Note: the PDK is modified. The flow below ran on ASAP7 with modified .lib files, in which the cells' delays, pin capacitances and power were randomly rescaled. The results are therefore not those of the original ASAP7. The other PDK files (.lef, .gds, wire RC) are unchanged.

**config.mk**
```make
export PLATFORM = asap7
export DESIGN_NAME = branch_history_table
export DESIGN_NICKNAME = d
export VERILOG_FILES = /design/src/rtl/branch_pred_pkg.sv /design/src/rtl/branch_perf_counters.sv /design/src/rtl/branch_history_table.sv
export SDC_FILE = /design/constraint.sdc
export NUM_CORES = 1
export LEC_CHECK = 0
export ABC_AREA = 1
export ABC_CLOCK_PERIOD_IN_PS = 245
export BC_NLDM_LIB_FILES = /design/modified/asap7sc7p5t_AO_RVT_FF_nldm_211120.lib /design/modified/asap7sc7p5t_INVBUF_RVT_FF_nldm_220122.lib /design/modified/asap7sc7p5t_OA_RVT_FF_nldm_211120.lib /design/modified/asap7sc7p5t_SIMPLE_RVT_FF_nldm_211120.lib /design/modified/asap7sc7p5t_SEQ_RVT_FF_nldm_220123.lib
export BUFFER_PORTS_ARGS = -buffer_cell BUFx4_ASAP7_75t_R
export CAP_MARGIN = 10
export CORE_MARGIN = 1.2
export CORE_UTILIZATION = 40
export CORNER = BC
export CTS_CLUSTER_DIAMETER = 5
export DETAILED_ROUTE_END_ITERATION = 7
export PLACE_DENSITY = 0.68
export RECOVER_POWER = 25
export SLEW_MARGIN = 20
export SYNTH_ARGS = -nofsm -noshare
export SYNTH_HDL_FRONTEND = slang
export SYNTH_HIERARCHICAL = 1
export SYNTH_MINIMUM_KEEP_SIZE = 0
export SYNTH_SLANG_ARGS = --single-unit
```
**constraint.sdc**
```tcl
# times in ps, capacitances in fF
create_clock -name clk_i -period 245 [get_ports clk_i]
set_input_delay 12.25 -clock clk_i [delete_from_list [all_inputs] [get_ports clk_i]]
set_output_delay 12.25 -clock clk_i [all_outputs]
set_load 1 [all_outputs]
```
**src/rtl/branch_pred_pkg.sv**
```systemverilog
// Shared types and helpers for the branch history table predictor.
// Provides the 2-bit counter encoding, branch-op codes and the counter update function.
package branch_pred_pkg;

  typedef enum logic [1:0] {
    STRONG_NT = 2'b00,
    WEAK_NT   = 2'b01,
    WEAK_T    = 2'b10,
    STRONG_T  = 2'b11
  } bht_ctr_t;

  localparam logic [1:0] BRANCH_OP_NONE = 2'b00;
  localparam logic [1:0] BRANCH_OP_JUMP = 2'b01;
  localparam logic [1:0] BRANCH_OP_COND = 2'b11;

  // Saturating step toward the resolved direction; the ends of the range stick.
  function automatic bht_ctr_t bht_next(input bht_ctr_t ctr, input logic taken);
    bht_ctr_t nxt;
    nxt = ctr;
    if (taken) begin
      if (ctr != STRONG_T) nxt = bht_ctr_t'(ctr + 2'd1);
    end else begin
      if (ctr != STRONG_NT) nxt = bht_ctr_t'(ctr - 2'd1);
    end
    return nxt;
  endfunction

endpackage

```
**src/rtl/branch_perf_counters.sv**
```systemverilog
// Retired conditional-branch and mispredict counters for the branch predictor.
// Both counters are free-running 32-bit and wrap to zero.
module branch_perf_counters (
  input  logic        clk_i,
  input  logic        reset_n_i,
  input  logic        branch_inc_i,
  input  logic        mispredict_inc_i,
  output logic [31:0] branch_count_o,
  output logic [31:0] mispredict_cnt_o
);

  // Count every cycle in which a conditional branch trains the table.
  always_ff @(posedge clk_i or negedge reset_n_i) begin
    if (!reset_n_i)        branch_count_o <= 32'h0;
    else if (branch_inc_i) branch_count_o <= branch_count_o + 32'd1;
  end

  // Count every cycle in which the execute-stage branch was mispredicted.
  always_ff @(posedge clk_i or negedge reset_n_i) begin
    if (!reset_n_i)            mispredict_cnt_o <= 32'h0;
    else if (mispredict_inc_i) mispredict_cnt_o <= mispredict_cnt_o + 32'd1;
  end

endmodule

```
**src/rtl/branch_history_table.sv**
```systemverilog
// Dynamic conditional-branch predictor: a tagless table of 2-bit saturating counters,
// looked up combinationally at fetch and trained by resolved branches at execute.
// Optional feature macro: BHT_PERF_CNT_EN adds branch/mispredict performance counters;
// without it the counter ports read zero and no counter flops exist.
module branch_history_table
  import branch_pred_pkg::*;
#(
  parameter int WIDTH       = 32,
  parameter int INDEX_WIDTH = 6
) (
  input  logic             clk_i,
  input  logic             reset_n_i,
  input  logic [WIDTH-1:0] pc_f_i,
  output logic             pred_taken_f_o,
  input  logic [WIDTH-1:0] pc_e_i,
  input  logic             valid_e_i,
  input  logic             stall_e_i,
  input  logic [1:0]       branch_op_e_i,
  input  logic             pc_src_res_e_i,
  input  logic             pred_taken_e_i,
  output logic             mispredict_e_o,
  output logic [31:0]      branch_count_o,
  output logic [31:0]      mispredict_cnt_o
);

  localparam int TABLE_SIZE = 1 << INDEX_WIDTH;

  bht_ctr_t               table_q [TABLE_SIZE];
  logic [INDEX_WIDTH-1:0] fetch_idx;
  logic [INDEX_WIDTH-1:0] upd_idx;
  logic                   upd;
  logic                   unused_pc_bits;

  // Word-aligned PCs: the byte offset and the bits above the index are dropped, so
  // PCs that share index bits alias onto one counter.
  assign fetch_idx = pc_f_i[INDEX_WIDTH+1:2];
  assign upd_idx   = pc_e_i[INDEX_WIDTH+1:2];
  assign unused_pc_bits = ^{pc_f_i[WIDTH-1:INDEX_WIDTH+2], pc_f_i[1:0],
                            pc_e_i[WIDTH-1:INDEX_WIDTH+2], pc_e_i[1:0]};

  // A stalled branch trains only in the cycle its stall releases; reset masks training
  // so the mispredict flag and counters stay quiet while reset is held.
  assign upd = reset_n_i & valid_e_i & ~stall_e_i & (branch_op_e_i == BRANCH_OP_COND);

  assign mispredict_e_o = upd & (pc_src_res_e_i != pred_taken_e_i);

  // No bypass: a same-index update is seen by fetch one cycle later.
  assign pred_taken_f_o = table_q[fetch_idx][1];

  // Counter table: all entries weakly not-taken on reset, one entry trained per update.
  always_ff @(posedge clk_i or negedge reset_n_i) begin
    if (!reset_n_i) begin
      for (int i = 0; i < TABLE_SIZE; i++) table_q[i] <= WEAK_NT;
    end else if (upd) begin
      table_q[upd_idx] <= bht_next(table_q[upd_idx], pc_src_res_e_i);
    end
  end

`ifdef BHT_PERF_CNT_EN
  branch_perf_counters u_perf (
    .clk_i            (clk_i),
    .reset_n_i        (reset_n_i),
    .branch_inc_i     (upd),
    .mispredict_inc_i (mispredict_e_o),
    .branch_count_o   (branch_count_o),
    .mispredict_cnt_o (mispredict_cnt_o)
  );
`else
  assign branch_count_o   = 32'h0;
  assign mispredict_cnt_o = 32'h0;
`endif

endmodule
```
**asap7_excerpts/config.mk**
```make
# Excerpt of asap7/config.mk
# The design's config.mk overrides what is set with ?=.
export DONT_USE_CELLS          = *x1p*_ASAP7* *xp*_ASAP7*
export DONT_USE_CELLS          += SDF* ICG*
export MIN_ROUTING_LAYER       ?= M2
export MIN_CLK_ROUTING_LAYER   ?= M4
export MAX_ROUTING_LAYER       ?= M7
```
**asap7_excerpts/tech.lef**
```lef
# Excerpt of asap7/lef/asap7_tech_1x_201209.lef
LAYER M2
  TYPE ROUTING ;
  DIRECTION HORIZONTAL ;
  WIDTH 0.018 ;
  PITCH 0.045 0.036 ;
END M2
LAYER M3
  TYPE ROUTING ;
  DIRECTION VERTICAL ;
  PITCH 0.036 ;
  WIDTH 0.018 ;
END M3
LAYER M4
  TYPE ROUTING ;
  DIRECTION HORIZONTAL ;
  PITCH 0.048 ;
  WIDTH 0.024 ;
END M4
LAYER M5
  TYPE ROUTING ;
  DIRECTION VERTICAL ;
  PITCH 0.048 ;
  WIDTH 0.024 ;
END M5
LAYER M6
  TYPE ROUTING ;
  DIRECTION HORIZONTAL ;
  PITCH 0.064 ;
  WIDTH 0.032 ;
END M6
LAYER M7
  TYPE ROUTING ;
  DIRECTION VERTICAL ;
  PITCH 0.064 ;
  WIDTH 0.032 ;
  TYPE ROUTING ;
  DIRECTION VERTICAL ;
END M7
# Excerpt of asap7/lef/asap7sc7p5t_28_R_1x_220121a.lef
SITE asap7sc7p5t
  CLASS CORE ;
  SIZE 0.054 BY 0.270 ;
END asap7sc7p5t
```
**asap7_excerpts/setRC.tcl**
```tcl
# Excerpt of asap7/setRC.tcl
# Resistance in kohm and capacitance in fF, per um of wire. Final timing uses extracted values instead.
set_layer_rc -layer M2 -resistance 4.62311E-02 -capacitance 1.84542E-01
set_layer_rc -layer M3 -resistance 3.63251E-02 -capacitance 1.53955E-01
set_layer_rc -layer M4 -resistance 2.03083E-02 -capacitance 1.89434E-01
set_layer_rc -layer M5 -resistance 1.93005E-02 -capacitance 1.71593E-01
set_layer_rc -layer M6 -resistance 1.18619E-02 -capacitance 1.76146E-01
set_layer_rc -layer M7 -resistance 1.25311E-02 -capacitance 1.47030E-01
set_wire_rc -signal -resistance 3.23151E-02 -capacitance 1.73323E-01
set_wire_rc -clock -resistance 5.13971E-02 -capacitance 1.44549E-01
```
**asap7_excerpts/modified/cells.lib**
```liberty
/* modified .lib: these are not the original PDK's values */
/* An excerpt, not the whole library; the values are the modified ones that the flow read. It holds,
   for a selection of cell families, the type with the most instances after synthesis of the first
   run. It also covers part of the worst setup path after layout of the first run. Some of that
   path's arcs have their delay table, with only the index points near the path's slews and loads.
   The other tables are samples, cut to their first index points. All files have the units and
   conditions of the first. Other cells, attributes and tables are omitted. */
/* /design/modified/asap7sc7p5t_AO_RVT_FF_nldm_211120.lib (modified) */
library (asap7sc7p5t_AO_RVT_FF_nldm_211120) {
  delay_model : table_lookup;
  capacitive_load_unit (1,ff);
  leakage_power_unit : "1pW";
  time_unit : "1ps";
  voltage_unit : "1V";
  nom_voltage : 0.77;
  lu_table_template (delay_template_7x7_x1) {
    variable_1 : input_net_transition;
    variable_2 : total_output_net_capacitance;
  }
  cell (AO21x1_ASAP7_75t_R) {
    area : 0.08748;
    leakage_power () {
      value : 60.6912;
    }
    pin (Y) {
      direction : output;
      function : "(A1 * A2) + (B)";
      max_capacitance : 46.08;
      timing () {
        related_pin : "A1";
        timing_sense : positive_unate;
        timing_type : combinational;
        cell_fall (delay_template_7x7_x1) {
          index_1 ("10, 20, 40");
          index_2 ("0.72, 1.44");
          values ( \
            "21.7344, 24.7466", \
            "25.7037, 28.7406", \
            "31.5113, 34.6165" \
          );
        }
      }
    }
    pin (A1) {
      direction : input;
      capacitance : 0.458806;
      rise_capacitance : 0.458806;
      fall_capacitance : 0.452582;
    }
    pin (A2) {
      direction : input;
      capacitance : 0.469288;
      rise_capacitance : 0.469288;
      fall_capacitance : 0.469161;
    }
    pin (B) {
      direction : input;
      capacitance : 0.469503;
      rise_capacitance : 0.463845;
      fall_capacitance : 0.469503;
    }
  }
}
/* /design/modified/asap7sc7p5t_INVBUF_RVT_FF_nldm_220122.lib (modified) */
library (asap7sc7p5t_INVBUF_RVT_FF_nldm_211120) {
  lu_table_template (delay_template_7x7_x1) {
    variable_1 : input_net_transition;
    variable_2 : total_output_net_capacitance;
  }
  power_lut_template (power_template_7x7_x1) {
    variable_1 : input_transition_time;
    variable_2 : total_output_net_capacitance;
  }
  cell (BUFx2_ASAP7_75t_R) {
    area : 0.0729;
    leakage_power () {
      value : 91.3275;
    }
    pin (Y) {
      direction : output;
      function : "A";
      max_capacitance : 92.16;
      internal_power () {
        related_pin : "A";
        rise_power (power_template_7x7_x1) {
          index_1 ("5, 10, 20");
          index_2 ("1.44, 2.88");
          values ( \
            "0.191511, 0.200251", \
            "0.185779, 0.193389", \
            "0.180911, 0.186228" \
          );
        }
      }
    }
    pin (A) {
      direction : input;
      capacitance : 0.41547;
      rise_capacitance : 0.41547;
      fall_capacitance : 0.415228;
    }
  }
  cell (BUFx4_ASAP7_75t_R) {
    area : 0.10206;
    pin (Y) {
      direction : output;
      function : "A";
      max_capacitance : 184.32;
      timing () {
        related_pin : "A";
        timing_sense : positive_unate;
        timing_type : combinational;
        cell_rise (delay_template_7x7_x1) {
          index_1 ("5, 10");
          index_2 ("2.88, 5.76");
          values ( \
            "13.9946, 16.0751", \
            "15.2045, 17.3348" \
          );
        }
      }
    }
    pin (A) {
      direction : input;
      capacitance : 0.419016;
      rise_capacitance : 0.419016;
      fall_capacitance : 0.418672;
    }
  }
  cell (INVx1_ASAP7_75t_R) {
    area : 0.04374;
    leakage_power () {
      value : 24.136;
    }
    pin (Y) {
      direction : output;
      function : "!A";
      max_capacitance : 46.08;
      timing () {
        related_pin : "A";
        timing_sense : negative_unate;
        timing_type : combinational;
        cell_rise (delay_template_7x7_x1) {
          index_1 ("10, 20, 40");
          index_2 ("2.88, 5.76, 11.52");
          values ( \
            "15.2317, 24.4272, 42.6761", \
            "19.4499, 28.6503, 46.8412", \
            "25.9432, 37.0364, 55.5156" \
          );
        }
      }
    }
    pin (A) {
      direction : input;
      capacitance : 0.731576;
      rise_capacitance : 0.731535;
      fall_capacitance : 0.731576;
    }
  }
}
/* /design/modified/asap7sc7p5t_OA_RVT_FF_nldm_211120.lib (modified) */
library (asap7sc7p5t_OA_RVT_FF_nldm_211120) {
  lu_table_template (delay_template_7x7_x1) {
    variable_1 : input_net_transition;
    variable_2 : total_output_net_capacitance;
  }
  cell (OAI21x1_ASAP7_75t_R) {
    area : 0.11664;
    leakage_power () {
      value : 109.89;
    }
    pin (Y) {
      direction : output;
      function : "(!A1 * !A2) + (!B)";
      max_capacitance : 46.08;
      timing () {
        related_pin : "A1";
        timing_sense : negative_unate;
        timing_type : combinational;
        cell_rise (delay_template_7x7_x1) {
          index_1 ("5, 10");
          index_2 ("0.72, 1.44");
          values ( \
            "11.0549, 13.8331", \
            "13.2378, 15.9723" \
          );
        }
      }
    }
    pin (A1) {
      direction : input;
      capacitance : 1.32595;
      rise_capacitance : 1.32595;
      fall_capacitance : 1.31066;
    }
    pin (A2) {
      direction : input;
      capacitance : 1.15444;
      rise_capacitance : 1.15304;
      fall_capacitance : 1.15444;
    }
    pin (B) {
      direction : input;
      capacitance : 1.47541;
      rise_capacitance : 1.47475;
      fall_capacitance : 1.47541;
    }
  }
}
/* /design/modified/asap7sc7p5t_SIMPLE_RVT_FF_nldm_211120.lib (modified) */
library (asap7sc7p5t_SIMPLE_RVT_FF_nldm_250407) {
  lu_table_template (delay_template_7x7) {
    variable_1 : input_net_transition;
    variable_2 : total_output_net_capacitance;
  }
  power_lut_template (power_template_7x7) {
    variable_1 : input_transition_time;
    variable_2 : total_output_net_capacitance;
  }
  cell (AND3x1_ASAP7_75t_R) {
    area : 0.08748;
    cell_leakage_power : 72.865;
    leakage_power () {
      value : 72.865;
    }
    pin (Y) {
      direction : output;
      function : "(A * B * C)";
      max_capacitance : 46.08;
      timing () {
        related_pin : "B";
        timing_sense : positive_unate;
        timing_type : combinational;
        cell_rise (delay_template_7x7) {
          index_1 ("20, 40");
          index_2 ("1.44, 2.88, 5.76");
          values ( \
            "18.8621, 22.655, 29.4542", \
            "21.2172, 25.0968, 32.0428" \
          );
        }
      }
    }
    pin (A) {
      direction : input;
      capacitance : 0.496525;
      rise_capacitance : 0.495841;
      fall_capacitance : 0.496525;
    }
    pin (B) {
      direction : input;
      capacitance : 0.46546;
      rise_capacitance : 0.46546;
      fall_capacitance : 0.45697;
    }
    pin (C) {
      direction : input;
      capacitance : 0.490517;
      rise_capacitance : 0.490517;
      fall_capacitance : 0.481443;
    }
  }
  cell (NAND2x1_ASAP7_75t_R) {
    area : 0.08748;
    cell_leakage_power : 66.4507;
    leakage_power () {
      value : 66.4507;
    }
    pin (Y) {
      direction : output;
      function : "(!A) + (!B)";
      max_capacitance : 46.08;
      timing () {
        related_pin : "B";
        timing_sense : negative_unate;
        timing_type : combinational;
        cell_rise (delay_template_7x7) {
          index_1 ("5, 10, 20, 40");
          index_2 ("0.72, 1.44");
          values ( \
            "4.98369, 6.64967", \
            "6.2431, 7.93311", \
            "8.03696, 10.272", \
            "10.6638, 13.592" \
          );
        }
      }
      internal_power () {
        related_pin : "B";
        rise_power (power_template_7x7) {
          index_1 ("5, 10, 20");
          index_2 ("0.72, 1.44, 2.88");
          values ( \
            "0.157985, 0.172729, 0.186219", \
            "0.144092, 0.156883, 0.171762", \
            "0.13918, 0.146832, 0.157099" \
          );
        }
      }
    }
    pin (A) {
      direction : input;
      capacitance : 0.776866;
      rise_capacitance : 0.776866;
      fall_capacitance : 0.752623;
    }
    pin (B) {
      direction : input;
      capacitance : 0.777996;
      rise_capacitance : 0.776837;
      fall_capacitance : 0.777996;
    }
  }
  cell (NOR2x1_ASAP7_75t_R) {
    area : 0.08748;
    cell_leakage_power : 36.6983;
    leakage_power () {
      value : 36.6983;
    }
    pin (Y) {
      direction : output;
      function : "(!A * !B)";
      max_capacitance : 46.08;
      timing () {
        related_pin : "A";
        timing_sense : negative_unate;
        timing_type : combinational;
        cell_fall (delay_template_7x7) {
          index_1 ("10, 20");
          index_2 ("0.72, 1.44, 2.88");
          values ( \
            "7.71188, 9.35171, 12.5039", \
            "9.79933, 11.878, 15.3643" \
          );
        }
      }
    }
    pin (A) {
      direction : input;
      capacitance : 1.07855;
      rise_capacitance : 1.04222;
      fall_capacitance : 1.07855;
    }
    pin (B) {
      direction : input;
      capacitance : 1.09315;
      rise_capacitance : 1.09315;
      fall_capacitance : 1.09121;
    }
  }
  cell (OR2x2_ASAP7_75t_R) {
    area : 0.08748;
    cell_leakage_power : 98.2551;
    leakage_power () {
      value : 98.2551;
    }
    pin (Y) {
      direction : output;
      function : "(A) + (B)";
      max_capacitance : 92.16;
      timing () {
        related_pin : "A";
        timing_sense : positive_unate;
        timing_type : combinational;
        cell_rise (delay_template_7x7) {
          index_1 ("5, 10, 20");
          index_2 ("1.44, 2.88, 5.76");
          values ( \
            "14.1409, 16.4726, 20.5832", \
            "15.686, 18.0117, 22.1299", \
            "18.598, 20.9237, 25.031" \
          );
        }
      }
    }
    pin (A) {
      direction : input;
      capacitance : 0.442072;
      rise_capacitance : 0.432363;
      fall_capacitance : 0.442072;
    }
    pin (B) {
      direction : input;
      capacitance : 0.440472;
      rise_capacitance : 0.440472;
      fall_capacitance : 0.440033;
    }
  }
  cell (TIEHIx1_ASAP7_75t_R) {
    area : 0.04374;
    cell_leakage_power : 0.78701;
    leakage_power () {
      value : 0.78701;
    }
    pin (H) {
      direction : output;
      function : "1";
    }
  }
  cell (XOR2x2_ASAP7_75t_R) {
    area : 0.16038;
    cell_leakage_power : 140.371;
    leakage_power () {
      value : 140.371;
    }
    pin (Y) {
      direction : output;
      function : "(A * !B) + (!A * B)";
      max_capacitance : 92.16;
      timing () {
        related_pin : "A";
        timing_sense : non_unate;
        timing_type : combinational;
        cell_rise (delay_template_7x7) {
          index_1 ("5, 10, 20");
          index_2 ("1.44, 2.88, 5.76");
          values ( \
            "25.1139, 27.9245, 32.7092", \
            "26.7091, 29.5243, 34.3079", \
            "29.4835, 32.3011, 37.0877" \
          );
        }
      }
    }
    pin (A) {
      direction : input;
      capacitance : 0.766786;
      rise_capacitance : 0.707414;
      fall_capacitance : 0.766786;
    }
    pin (B) {
      direction : input;
      capacitance : 0.83294;
      rise_capacitance : 0.83294;
      fall_capacitance : 0.827904;
    }
  }
}
/* /design/modified/asap7sc7p5t_SEQ_RVT_FF_nldm_220123.lib (modified) */
library (asap7sc7p5t_SEQ_RVT_FF_nldm_220123) {
  lu_table_template (delay_template_7x7) {
    variable_1 : input_net_transition;
    variable_2 : total_output_net_capacitance;
  }
  power_lut_template (passive_power_template_7x1) {
    variable_1 : input_transition_time;
  }
  cell (DFFASRHQNx1_ASAP7_75t_R) {
    area : 0.37908;
    leakage_power () {
      value : 217.365;
    }
    pin (QN) {
      direction : output;
      function : "IQN";
      max_capacitance : 46.08;
      timing () {
        related_pin : "CLK";
        timing_sense : non_unate;
        timing_type : rising_edge;
        cell_fall (delay_template_7x7) {
          index_1 ("5, 10");
          index_2 ("0.72, 1.44");
          values ( \
            "45.2878, 50.1465", \
            "47.1877, 52.0526" \
          );
        }
      }
    }
    pin (CLK) {
      direction : input;
      capacitance : 0.352206;
      rise_capacitance : 0.352206;
      fall_capacitance : 0.352071;
      internal_power () {
        when : "(!D * !RESETN * !SETN * !QN)";
        rise_power (passive_power_template_7x1) {
          index_1 ("5, 10");
          values ( \
            "0.324465, 0.31977" \
          );
        }
      }
    }
    pin (D) {
      direction : input;
      capacitance : 0.4364;
      rise_capacitance : 0.4364;
      fall_capacitance : 0.434358;
    }
    pin (RESETN) {
      direction : input;
      capacitance : 0.562036;
      rise_capacitance : 0.562036;
      fall_capacitance : 0.560212;
    }
    pin (SETN) {
      direction : input;
      capacitance : 0.815122;
      rise_capacitance : 0.813477;
      fall_capacitance : 0.815122;
    }
    ff (IQN,IQNN) {
      clear : "!SETN";
      clocked_on : "CLK";
      next_state : "!D";
      preset : "!RESETN";
    }
  }
}
```
The following results are with the modified .lib, not the original.
# == Cells and area after synthesis of the first run, for the excerpt's cell types ==
# synth_cells_by_type
lib_cell,count,area_um2
NAND2x1,581,50.826
INVx1,172,7.523
DFFASRHQNx1,128,48.522
BUFx2,114,8.311
AND3x1,88,7.698
AO21x1,56,4.899
NOR2x1,28,2.449
OAI21x1,7,0.816
OR2x2,6,0.525
BUFx4,2,0.204
XOR2x2,1,0.160
TIEHIx1,1,0.044
other types (13),218,31.741
all cells,1402,163.719

# == Slew, load and delay along the final worst setup path of the first run ==
# Loads are pin plus wire capacitance. Wire resistance can move a delay away from a plain table lookup.
# layout_launch
path_type,reg-to-output
launch_clock_arrival_ps,42.8
# layout_path_arcs
lib_cell,arc,edges,wire_delay_in_ps,in_slew_ps,fanout,load_cap_fF,arc_delay_ps,out_arrival_ps
DFFASRHQNx1,CLK to QN,rise to fall,0.0,7.4,1,0.87,47.1,89.9
INVx1,A to Y,fall to rise,0.1,18.7,3,3.68,21.2,111.2
NAND2x1,A to Y,rise to fall,0.5,31.5,1,0.59,6.4,118.1
AO21x1,A1 to Y,fall to fall,0.0,10.1,1,1.13,23.4,141.6
NAND3x1,B to Y,fall to rise,0.1,14.1,1,0.57,9.3,151.1
AND3x1,B to Y,rise to rise,0.0,20.5,1,1.80,19.8,170.9
NOR2x1,A to Y,rise to fall,0.3,13.4,1,2.76,12.9,184.1
NAND2x1,B to Y,fall to rise,0.9,17.8,1,1.11,8.7,193.7
NAND3x1,B to Y,rise to fall,0.1,9.8,1,0.83,6.1,199.9
NAND2x1,B to Y,fall to rise,0.1,7.5,1,0.49,5.1,205.0
BUFx4,A to Y,rise to rise,0.0,6.7,1,1.24,13.2,218.3
# layout_capture
arrival_ps,218.4
required_time_ps,232.7
path_slack_ps,14.4

The following results are with the modified .lib, not the original.
==> flow_summary.yaml, run 1 <==
logic_synthesis:
  yosysWarnings: 32
  syn_inst: 1402
  synth_xor_xnor_area_share_pct: 0.0980
  ys_seq_elements: 128
  synth_top_area_share_pct: 31.0
  yosys.area_share.adder_pct: 0
  synth-simple-area-share_pct: 53.7
  syn-cell-area_um2: 164
  synth_comb_area_leader: "simple AND/OR/NAND/NOR gates"
  synth_seq_area_share_pct: 29.6
  ys_types: 25
  ys_top_cells_by_area: "NAND2x1 31%, DFFASRHQNx1 30%, NAND3x1 8.9%"
  yosys.area.top_type: "NAND2x1"
  synth_compound_area_share_pct: 4.06
  avgSynthCellArea_um2: 0.117
layout:
  drive_above_1_share_pct: 12.2
  final_cells: 1687
  final_common_cell: "NAND2x1"
  final_nets: 1598
  top_register: "table_q"
  largest_reg_flops: 128
  top_regs: "table_q x128"
  synthToLayoutAreaGrowth_pct: 7.44
  n_antenna_cell: 0
  final_cell_mix: "580 x NAND2x1, 173 x INVx1, 128 x DFFASRHQNx1, 128 x TIEHIx1, 90 x NAND3x1"
worst_setup_path:
  cpMostUsedCell: "NAND2x1"
  cp_num_cells: 10
  regToRegEndpoint: "table_q[101]"
  r2r_cells: 14
  cp.required_ps: 233
  slowest_stage: "DFFASRHQNx1"
  reg2reg_slack_ps: 15
  crit_end: "pred_taken_f_o"
  startpoint: "table_q[75]"
  end_kind: "output port"
  startpoint_type: "flip-flop"
  cp.arrival_ps: 218
  crit_type: "reg2out"
  cpPeakStageDelay_ps: 47
  path_max_fanout: 3
  reg2reg_from: "table_q[75]"
  path_cells: "INVx1, NAND2x1, AO21x1, NAND3x1, AND3x1, NOR2x1, NAND2x1, NAND3x1, NAND2x1, BUFx4"
  crit_buf_inv: 2
  cp_top_family: "simple AND/OR/NAND/NOR gates"
job:
  max_cap_viol_count: 1
grt:
  grt_usage_pct: 8.59
  grt_pass1_vias: 10300
  grt_max_degree: 129
  grt_pass1_wl_um: 5490
  grt.overflow.total: 0
timing:
  clock.fmax_mhz: 4340
  hold_viol_final: 0
  fin_crit_ps: 231
  tns_ps: 0
  slew_violations: 92
  setup_ws_ps: 14.4
  slew_headroom_pct: -8.52
  setup_viol_count_final: 0
  rsz0062_at_grt: "false"
  fin_crit_sh_pct: 94.1
  tightest_slew_ps: 347
  clock_skew_ps: 4.18
floorplanning:
  die_area_um2: 512
  core_um2: 402
  initial_utilization_pct: 40.7
  die_h_um: 22.6
  ios: 138
  rows: 74
  die_w_um: 22.6
drt:
  detailedRoute.firstPassIterationCount: 4
  finalWirelength_um: 3620
  drtIter0Drc: 196
  wl_per_cell_um: 2.15
  drtAntennaViolNets: 0
  avgViaCountPerCell: 6.72
  dr_total_vias: 11300
  drc: 0
run_status:
  status: "finished with violations"
  failed_checks: "capacitance limit, slew limit"
worst_hold_path:
  hold_class: "in2reg"
  hold_depth: 6
place:
  dpl_worst_slack_ps: 2.40
  numPortBuffers: 21
  dp_cells: 1650
  dp_hpwl_um: 2390
  gp_congestion: 0.551
clock_network:
  cts_htree_levels: 4
  clock_tree.buffer_depth: 2
  tritoncts: "built"
  clk_pin_slew_ps: 8
  root_buffer: "BUFx4"
  cts_sinks: 128
  insertion_delay_ps: 44
  numCtsBuffers: 17
power_and_ir_drop:
  vdd_ir_drop_max_uv: 3450
  p_leak_nw: 97.4
  power_density_mw_per_mm2: 8970
## where the power goes
group	switching, mW	internal (mW)	leakage (nW)	total [mW]
Clock	0.284	0.496	5.36	0.780
Sequential	0.00636	0.503	15.6	0.509
Combinational	0.221	0.0689	76.4	0.290
## per-layer routing
metal  track usage, %  wire length (um)
M5               1.79                82
M7                  0                 0
M4               1.58               367
M6                  0                 0
M2               21.1              1400
M3               17.3              1780
## per-stage QoR
step           utilization [%]  hold slack [ps]  instance area (um^2)  power [mW]
6_report                  43.7             13.0                   176        1.58
5_1_grt                   43.7             11.7                   176        1.62
4_1_cts                   43.7             6.74                   176        1.58
3_5_place_dp              42.2             33.2                   170       0.802
3_3_place_gp              42.2             33.0                   170       0.801
2_1_floorplan                -            -19.7                   172       0.766
## Yosys cell counts
master	count
TIEHIx1	1
OAI21x1	7
BUFx6f	8
AOI21x1	8
BUFx4	2
BUFx4f	4
AND2x2	12
XOR2x2	1
INVx1	172
INVx2	3
NAND3x1	91
NAND2x1	581
BUFx3	11
AND3x1	88
NOR2x2	1
BUFx2	114
AND5x1	1
TIELOx1	1
AO21x1	56
NOR3x1	1
BUFx12f	6
NAND2x2	71
OR2x2	6
NOR2x1	28
DFFASRHQNx1	128
## worst min-delay path by stage
stage / to / slack, ps / start
3_5_place_dp: table_q[61] / 33 / reset_n_i
6_report: table_q[86] / 13 / pc_src_res_e_i
5_1_grt: table_q[86] / 12 / pc_src_res_e_i
4_1_cts: table_q[63] / 7 / reset_n_i
3_3_place_gp: table_q[57] / 33 / reset_n_i
2_1_floorplan: table_q[0] / -20 / reset_n_i
## final cells by class
class	instances	area, um^2
Fill cell	2125	227
Tie cell	192	8.40
Clock buffer	23	5.03
Tap cell	148	4.32
Multi-Input combinational cell	952	94.9
Inverter	175	7.70
Clock inverter	9	0.554
Timing Repair Buffer	60	6.46
Sequential cell	128	48.5
## cell families after synthesis
logic type	Yosys count
simple gates	880
buf+inv	320
flops	128
compound gates	71
other cells	2
xor+xnor	1
## worst register-to-register path: stages (launching register included)
cell and delay, ps:
DFFASRHQNx1 47, INVx1 21, NOR2x1 11, NOR2x1 10, NOR2x1 7, NAND2x1 8
NAND2x1 7, NAND2x1 10, NOR2x1 13, NAND2x1 10, NAND2x1 10, NAND2x2 11
BUFx6f 15, NAND3x1 27, NAND2x2 6
## timing repair
action / in CTS / in global routing
setup buffers: 0 / 0
resized for setup: 0 / 0
hold endpoints to repair: 64 / 0
hold buffers: 5 / 0
No activity file was read; power rests on OpenSTA's default activity.
==> run 2: changes to the inputs <==
Settings changed: GPL_TIMING_DRIVEN from default to 0.
The following results are with the modified .lib, not the original.
==> flow_summary.yaml, run 2 (synthesized netlist as in run 1, its figures left out) <==
run_status:
  status: "completed"
place:
  gp_congestion: 0.579
  dpl_cell_area_um2: 178
  numPortBuffers: 14
  dp_hpwl_um: 2810
power_and_ir_drop:
  power_density_mw_per_mm2: 8580
  p_leak_nw: 105
  p_seq_share_pct: 32.2
  swShare_pct: 32.1
  comb_power_share_pct: 21.2
  p_sw_uw: 506
  internal_power_mw: 1.07
  vdd_ir_drop_max_uv: 4700
  pwr-share-clk_pct: 46.6
drt:
  drtAntennaViolNets: 0
  avgViaCountPerCell: 6.55
  drtIter0Drc: 171
  finalWirelength_um: 3970
  drc: 0
  detailedRoute.firstPassIterationCount: 4
  wl_per_cell_um: 2.21
  dr_total_vias: 11700
timing:
  hold_viol_final: 0
  tightest_slew_ps: 188
  hold_ws_ps: 1.57
  fin_crit_sh_pct: 93.8
  slew_violations: 0
  clock.fmax_mhz: 4350
  rsz0062_at_grt: "false"
  slew_headroom_pct: 41.2
  clock_skew_ps: 3.64
  fin_crit_ps: 230
  setup_viol_count_final: 0
  tns_ps: 0
grt:
  grt_pass1_wl_um: 5900
  grt_usage_pct: 9.46
  grt_pass1_vias: 10300
  grt_max_degree: 130
  grt.overflow.total: 0
clock_network:
  clock_tree.buffer_depth: 2
  tritoncts: "built"
  numCtsBuffers: 17
  clk_pin_slew_ps: 8
  postCtsSetupRepairBufs: 0
  cts_sinks: 128
  cts_htree_levels: 4
  insertion_delay_ps: 45
  post_cts_resized: 0
  root_buffer: "BUFx4"
layout:
  final_common_cell: "NAND2x1"
  multi_input_area_um2: 94.7
  nFillCells: 2104
  top_register: "table_q"
  final_cell_mix: "581 x NAND2x1, 176 x INVx1, 128 x DFFASRHQNx1, 128 x TIEHIx1, 120 x BUFx2"
  largest_reg_flops: 128
  drive_above_1_share_pct: 17.5
  finalInstanceArea_um2: 184
  top_regs: "table_q x128"
  regArea_um2: 48.5
  synthToLayoutAreaGrowth_pct: 12.2
  final_nets: 1703
  n_antenna_cell: 0
floorplanning:
  core_um2: 402
  die_h_um: 22.6
  die_w_um: 22.6
  ios: 138
  die_area_um2: 512
  initial_utilization_pct: 40.7
  rows: 74
worst_setup_path:
  cp.required_ps: 233
  end_kind: "output port"
  crit_type: "reg2out"
  r2r_cells: 14
  cp.arrival_ps: 218
  path_max_fanout: 2
  startpoint_type: "flip-flop"
job:
  max_cap_viol_count: 0
worst_hold_path:
  hold_class: "in2async"
run 2: what timing repair did:
action	CTS	global route
hold endpoints to repair	26	46
hold buffers	2	2
endpoints found under the setup margin	0	0
run 2: layer usage:
metal | global-route usage [%] | vias to the layer above | wire length, um
M1 | - | 4415 | -
M2 | 22.2 | 6553 | 1470
M3 | 19.6 | 697 | 2000
M4 | 2.20 | 77 | 417
M5 | 1.81 | 2 | 75
M6 | 0 | 0 | 1
M7 | 0 | - | 0
run 2: final timing paths:
check / startpoint / end / slack (ps)
setup / recovery: table_q[79] / pred_taken_f_o / 15
hold / removal: reset_n_i / table_q[98] / 2
setup reg to reg: table_q[91] / table_q[40] / 21
hold reg to reg: table_q[4] / table_q[4] / 54
max in group asynchronous: reset_n_i / table_q[20] / 91
min in group clk_i: pc_src_res_e_i / table_q[62] / 6
run 2: metrics by stage:
stage	util (%)	std cells	setup WS [ps]	power, mW
floorplan	-	1592	48.5	0.766
global placement	44.2	1754	12.3	0.841
detailed placement	44.2	1754	12.5	0.842
CTS	45.5	1788	11.3	1.57
global route	45.6	1792	3.99	1.63
finish	45.6	1792	15.1	1.58
run 2: power by group through the flow:
stage          Combinational, mW  Sequential (mW)  Clock, mW
2_1_floorplan              0.251            0.515          0
3_3_place_gp               0.325            0.516          0
3_5_place_dp               0.325            0.517          0
4_1_cts                    0.327            0.509      0.738
5_1_grt                    0.349            0.509      0.768
6_report                   0.334            0.509      0.734
run 2: worst max-delay path, stage by stage (launching register included):
cell         delay (ps)
DFFASRHQNx1          54
INVx1                19
NAND2x1               6
AO21x1               22
NAND3x1               7
AND3x1               19
NOR2x1               12
NAND2x1               8
NAND3x1               6
NAND2x1               5
BUFx4                13
run 2: final cells by class:
class,instances,share of cell area [%]
clock inverters,9,0.254
clock buffers,23,2.60
repair buffers,20,1.15
plain buffers,145,6.90
well taps,148,2.35
multi-input cells,952,51.6
inverters,175,4.19
tie cells,192,4.57
flip-flops and latches,128,26.4
==> run 3: changes to the inputs <==
Settings changed: CORE_UTILIZATION 40 to 60, PLACE_DENSITY 0.68 to 0.91.
The following results are with the modified .lib, not the original.
==> flow_summary.yaml, run 3 (synthesized netlist as in run 1, its figures left out) <==
run_status:
  status: "completed"
drt:
  wl_per_cell_um: 2.16
  avgViaCountPerCell: 6.78
  drtIter0Drc: 279
  detailedRoute.firstPassIterationCount: 5
  drtAntennaViolNets: 0
  drc: 0
  dr_total_vias: 12000
  finalWirelength_um: 3820
clock_network:
  numCtsBuffers: 17
  clock_tree.buffer_depth: 2
  cts_sinks: 128
  cts_htree_levels: 4
  insertion_delay_ps: 44
  root_buffer: "BUFx4"
  clk_pin_slew_ps: 8
  tritoncts: "built"
timing:
  slew_violations: 0
  clock.fmax_mhz: 4160
  setup_viol_count_final: 0
  tns_ps: 0
  setup_ws_ps: 4.73
  slew_headroom_pct: 64.5
  hold_ws_ps: 1.47
  fin_crit_ps: 240
  hold_viol_final: 0
  fin_crit_sh_pct: 98.1
  tightest_slew_ps: 113
  clock_skew_ps: 3.38
  rsz0062_at_grt: "false"
place:
  numPortBuffers: 14
  gp_congestion: 0.603
  dp_hpwl_um: 2690
  dpl_worst_slack_ps: 10.8
worst_setup_path:
  r2r_cells: 15
  path_max_fanout: 57
  cp.arrival_ps: 228
  cpMostUsedCell: "BUFx2"
  path_cells: "BUFx2, BUFx2, BUFx2, BUFx2, BUFx4, BUFx16f, AND5x2, BUFx2, BUFx2, AND2x2, BUFx4"
  crit_type: "in2out"
  cpPeakStageDelay_ps: 25
  end_kind: "output port"
  cp_num_cells: 11
  slowest_stage: "BUFx4"
  crit_buf_inv: 9
  cp_top_family: "buffers and inverters"
  startpoint_type: "input port"
  cp.required_ps: 233
layout:
  nFillCells: 1394
  top_register: "table_q"
  multi_input_area_um2: 94.9
  post-route-util_pct: 68.8
  top_regs: "table_q x128"
  largest_reg_flops: 128
  drive_above_1_share_pct: 17.8
  final_nets: 1705
  final_cell_mix: "581 x NAND2x1, 172 x INVx1, 128 x DFFASRHQNx1, 128 x TIEHIx1, 120 x BUFx2"
  synthToLayoutAreaGrowth_pct: 12.1
  final_common_cell: "NAND2x1"
  regArea_um2: 48.5
  n_antenna_cell: 0
floorplanning:
  die_w_um: 18.9
  ios: 138
  core_um2: 267
  initial_utilization_pct: 61.4
  die_area_um2: 358
  die_h_um: 18.9
  rows: 60
job:
  max_cap_viol_count: 0
grt:
  grt_pass1_wl_um: 5810
  grt_max_degree: 129
  grt_usage_pct: 12.8
  grt_pass1_vias: 11000
  grt.overflow.total: 0
power_and_ir_drop:
  total_power_mw: 1.60
  vdd_ir_drop_max_uv: 6110
  p_leak_nw: 105
  power_density_mw_per_mm2: 8740
worst_hold_path:
  hold_class: "in2async"
-- run 3: changes by cell type in the layout (fill, tap and decap cells not counted), sizes merged --
| cell | previous run | this run |
|---|---|---|
| BUF | 188 | 190 |
| INV | 184 | 183 |
-- run 3: per-stage QoR --
| stage | instances | cell area, um^2 |
|---|---|---|
| final | 1765 | 183 |
| after global placement | 1726 | 177 |
| after global routing | 1765 | 183 |
| after floorplan | 1592 | 172 |
| after detailed placement | 1726 | 177 |
| after CTS | 1760 | 183 |
-- run 3: worst paths after layout --
kind | slack (ps) | endpoint | start
setup / recovery | 5 | mispredict_e_o | reset_n_i
hold / removal | 1 | table_q[15] | reset_n_i
setup reg to reg | 20 | table_q[59] | table_q[13]
hold reg to reg | 53 | table_q[96] | table_q[96]
max in group asynchronous | 129 | table_q[34] | reset_n_i
min in group clk_i | 5 | table_q[64] | pc_src_res_e_i
-- run 3: final cells by class --
cell class | instances | share of cell area (%)
Timing Repair Buffer | 22 | 1.24
Inverter | 175 | 4.20
Multi-Input combinational cell | 952 | 51.7
Tap cell | 120 | 1.91
Clock buffer | 23 | 2.69
Sequential cell | 128 | 26.4
Clock inverter | 8 | 0.294
Tie cell | 192 | 4.58
Buffer | 145 | 6.91
-- run 3: worst reg2reg max path: cells and delay by family, from the launching register on --
| kind | cells | stage delay, ps |
|---|---|---|
| and+or+nand+nor | 12 | 92 |
| buffers and inverters | 3 | 65 |
| DFF | 1 | 48 |
-- run 3: routing by layer --
| layer | part of all wire, % | track usage [%] | wire (um) | vias up |
|---|---|---|---|---|
| M1 | - | - | - | 4418 |
| M2 | 31 | 27.9 | 1170 | 6415 |
| M3 | 51 | 27.6 | 1970 | 1024 |
| M4 | 15 | 4.30 | 591 | 111 |
| M5 | 2.3 | 2.30 | 87 | 5 |
| M6 | 0.21 | 0 | 8 | 0 |
| M7 | 0 | 0 | 0 | - |
-- run 3: what timing repair did --
item                       4_1_cts  5_1_grt
gates resized for setup          0        1
hold buffers                     3        2
setup endpoints to repair        0        1
setup buffers                    0        1
hold endpoints to repair        25       24
-- run 3: where the power goes --
group | internal, mW | switching (mW) | leakage [nW]
Clock | 0.488 | 0.275 | 5.26
Combinational | 0.102 | 0.230 | 84.2
Sequential | 0.502 | 0.00656 | 15.6
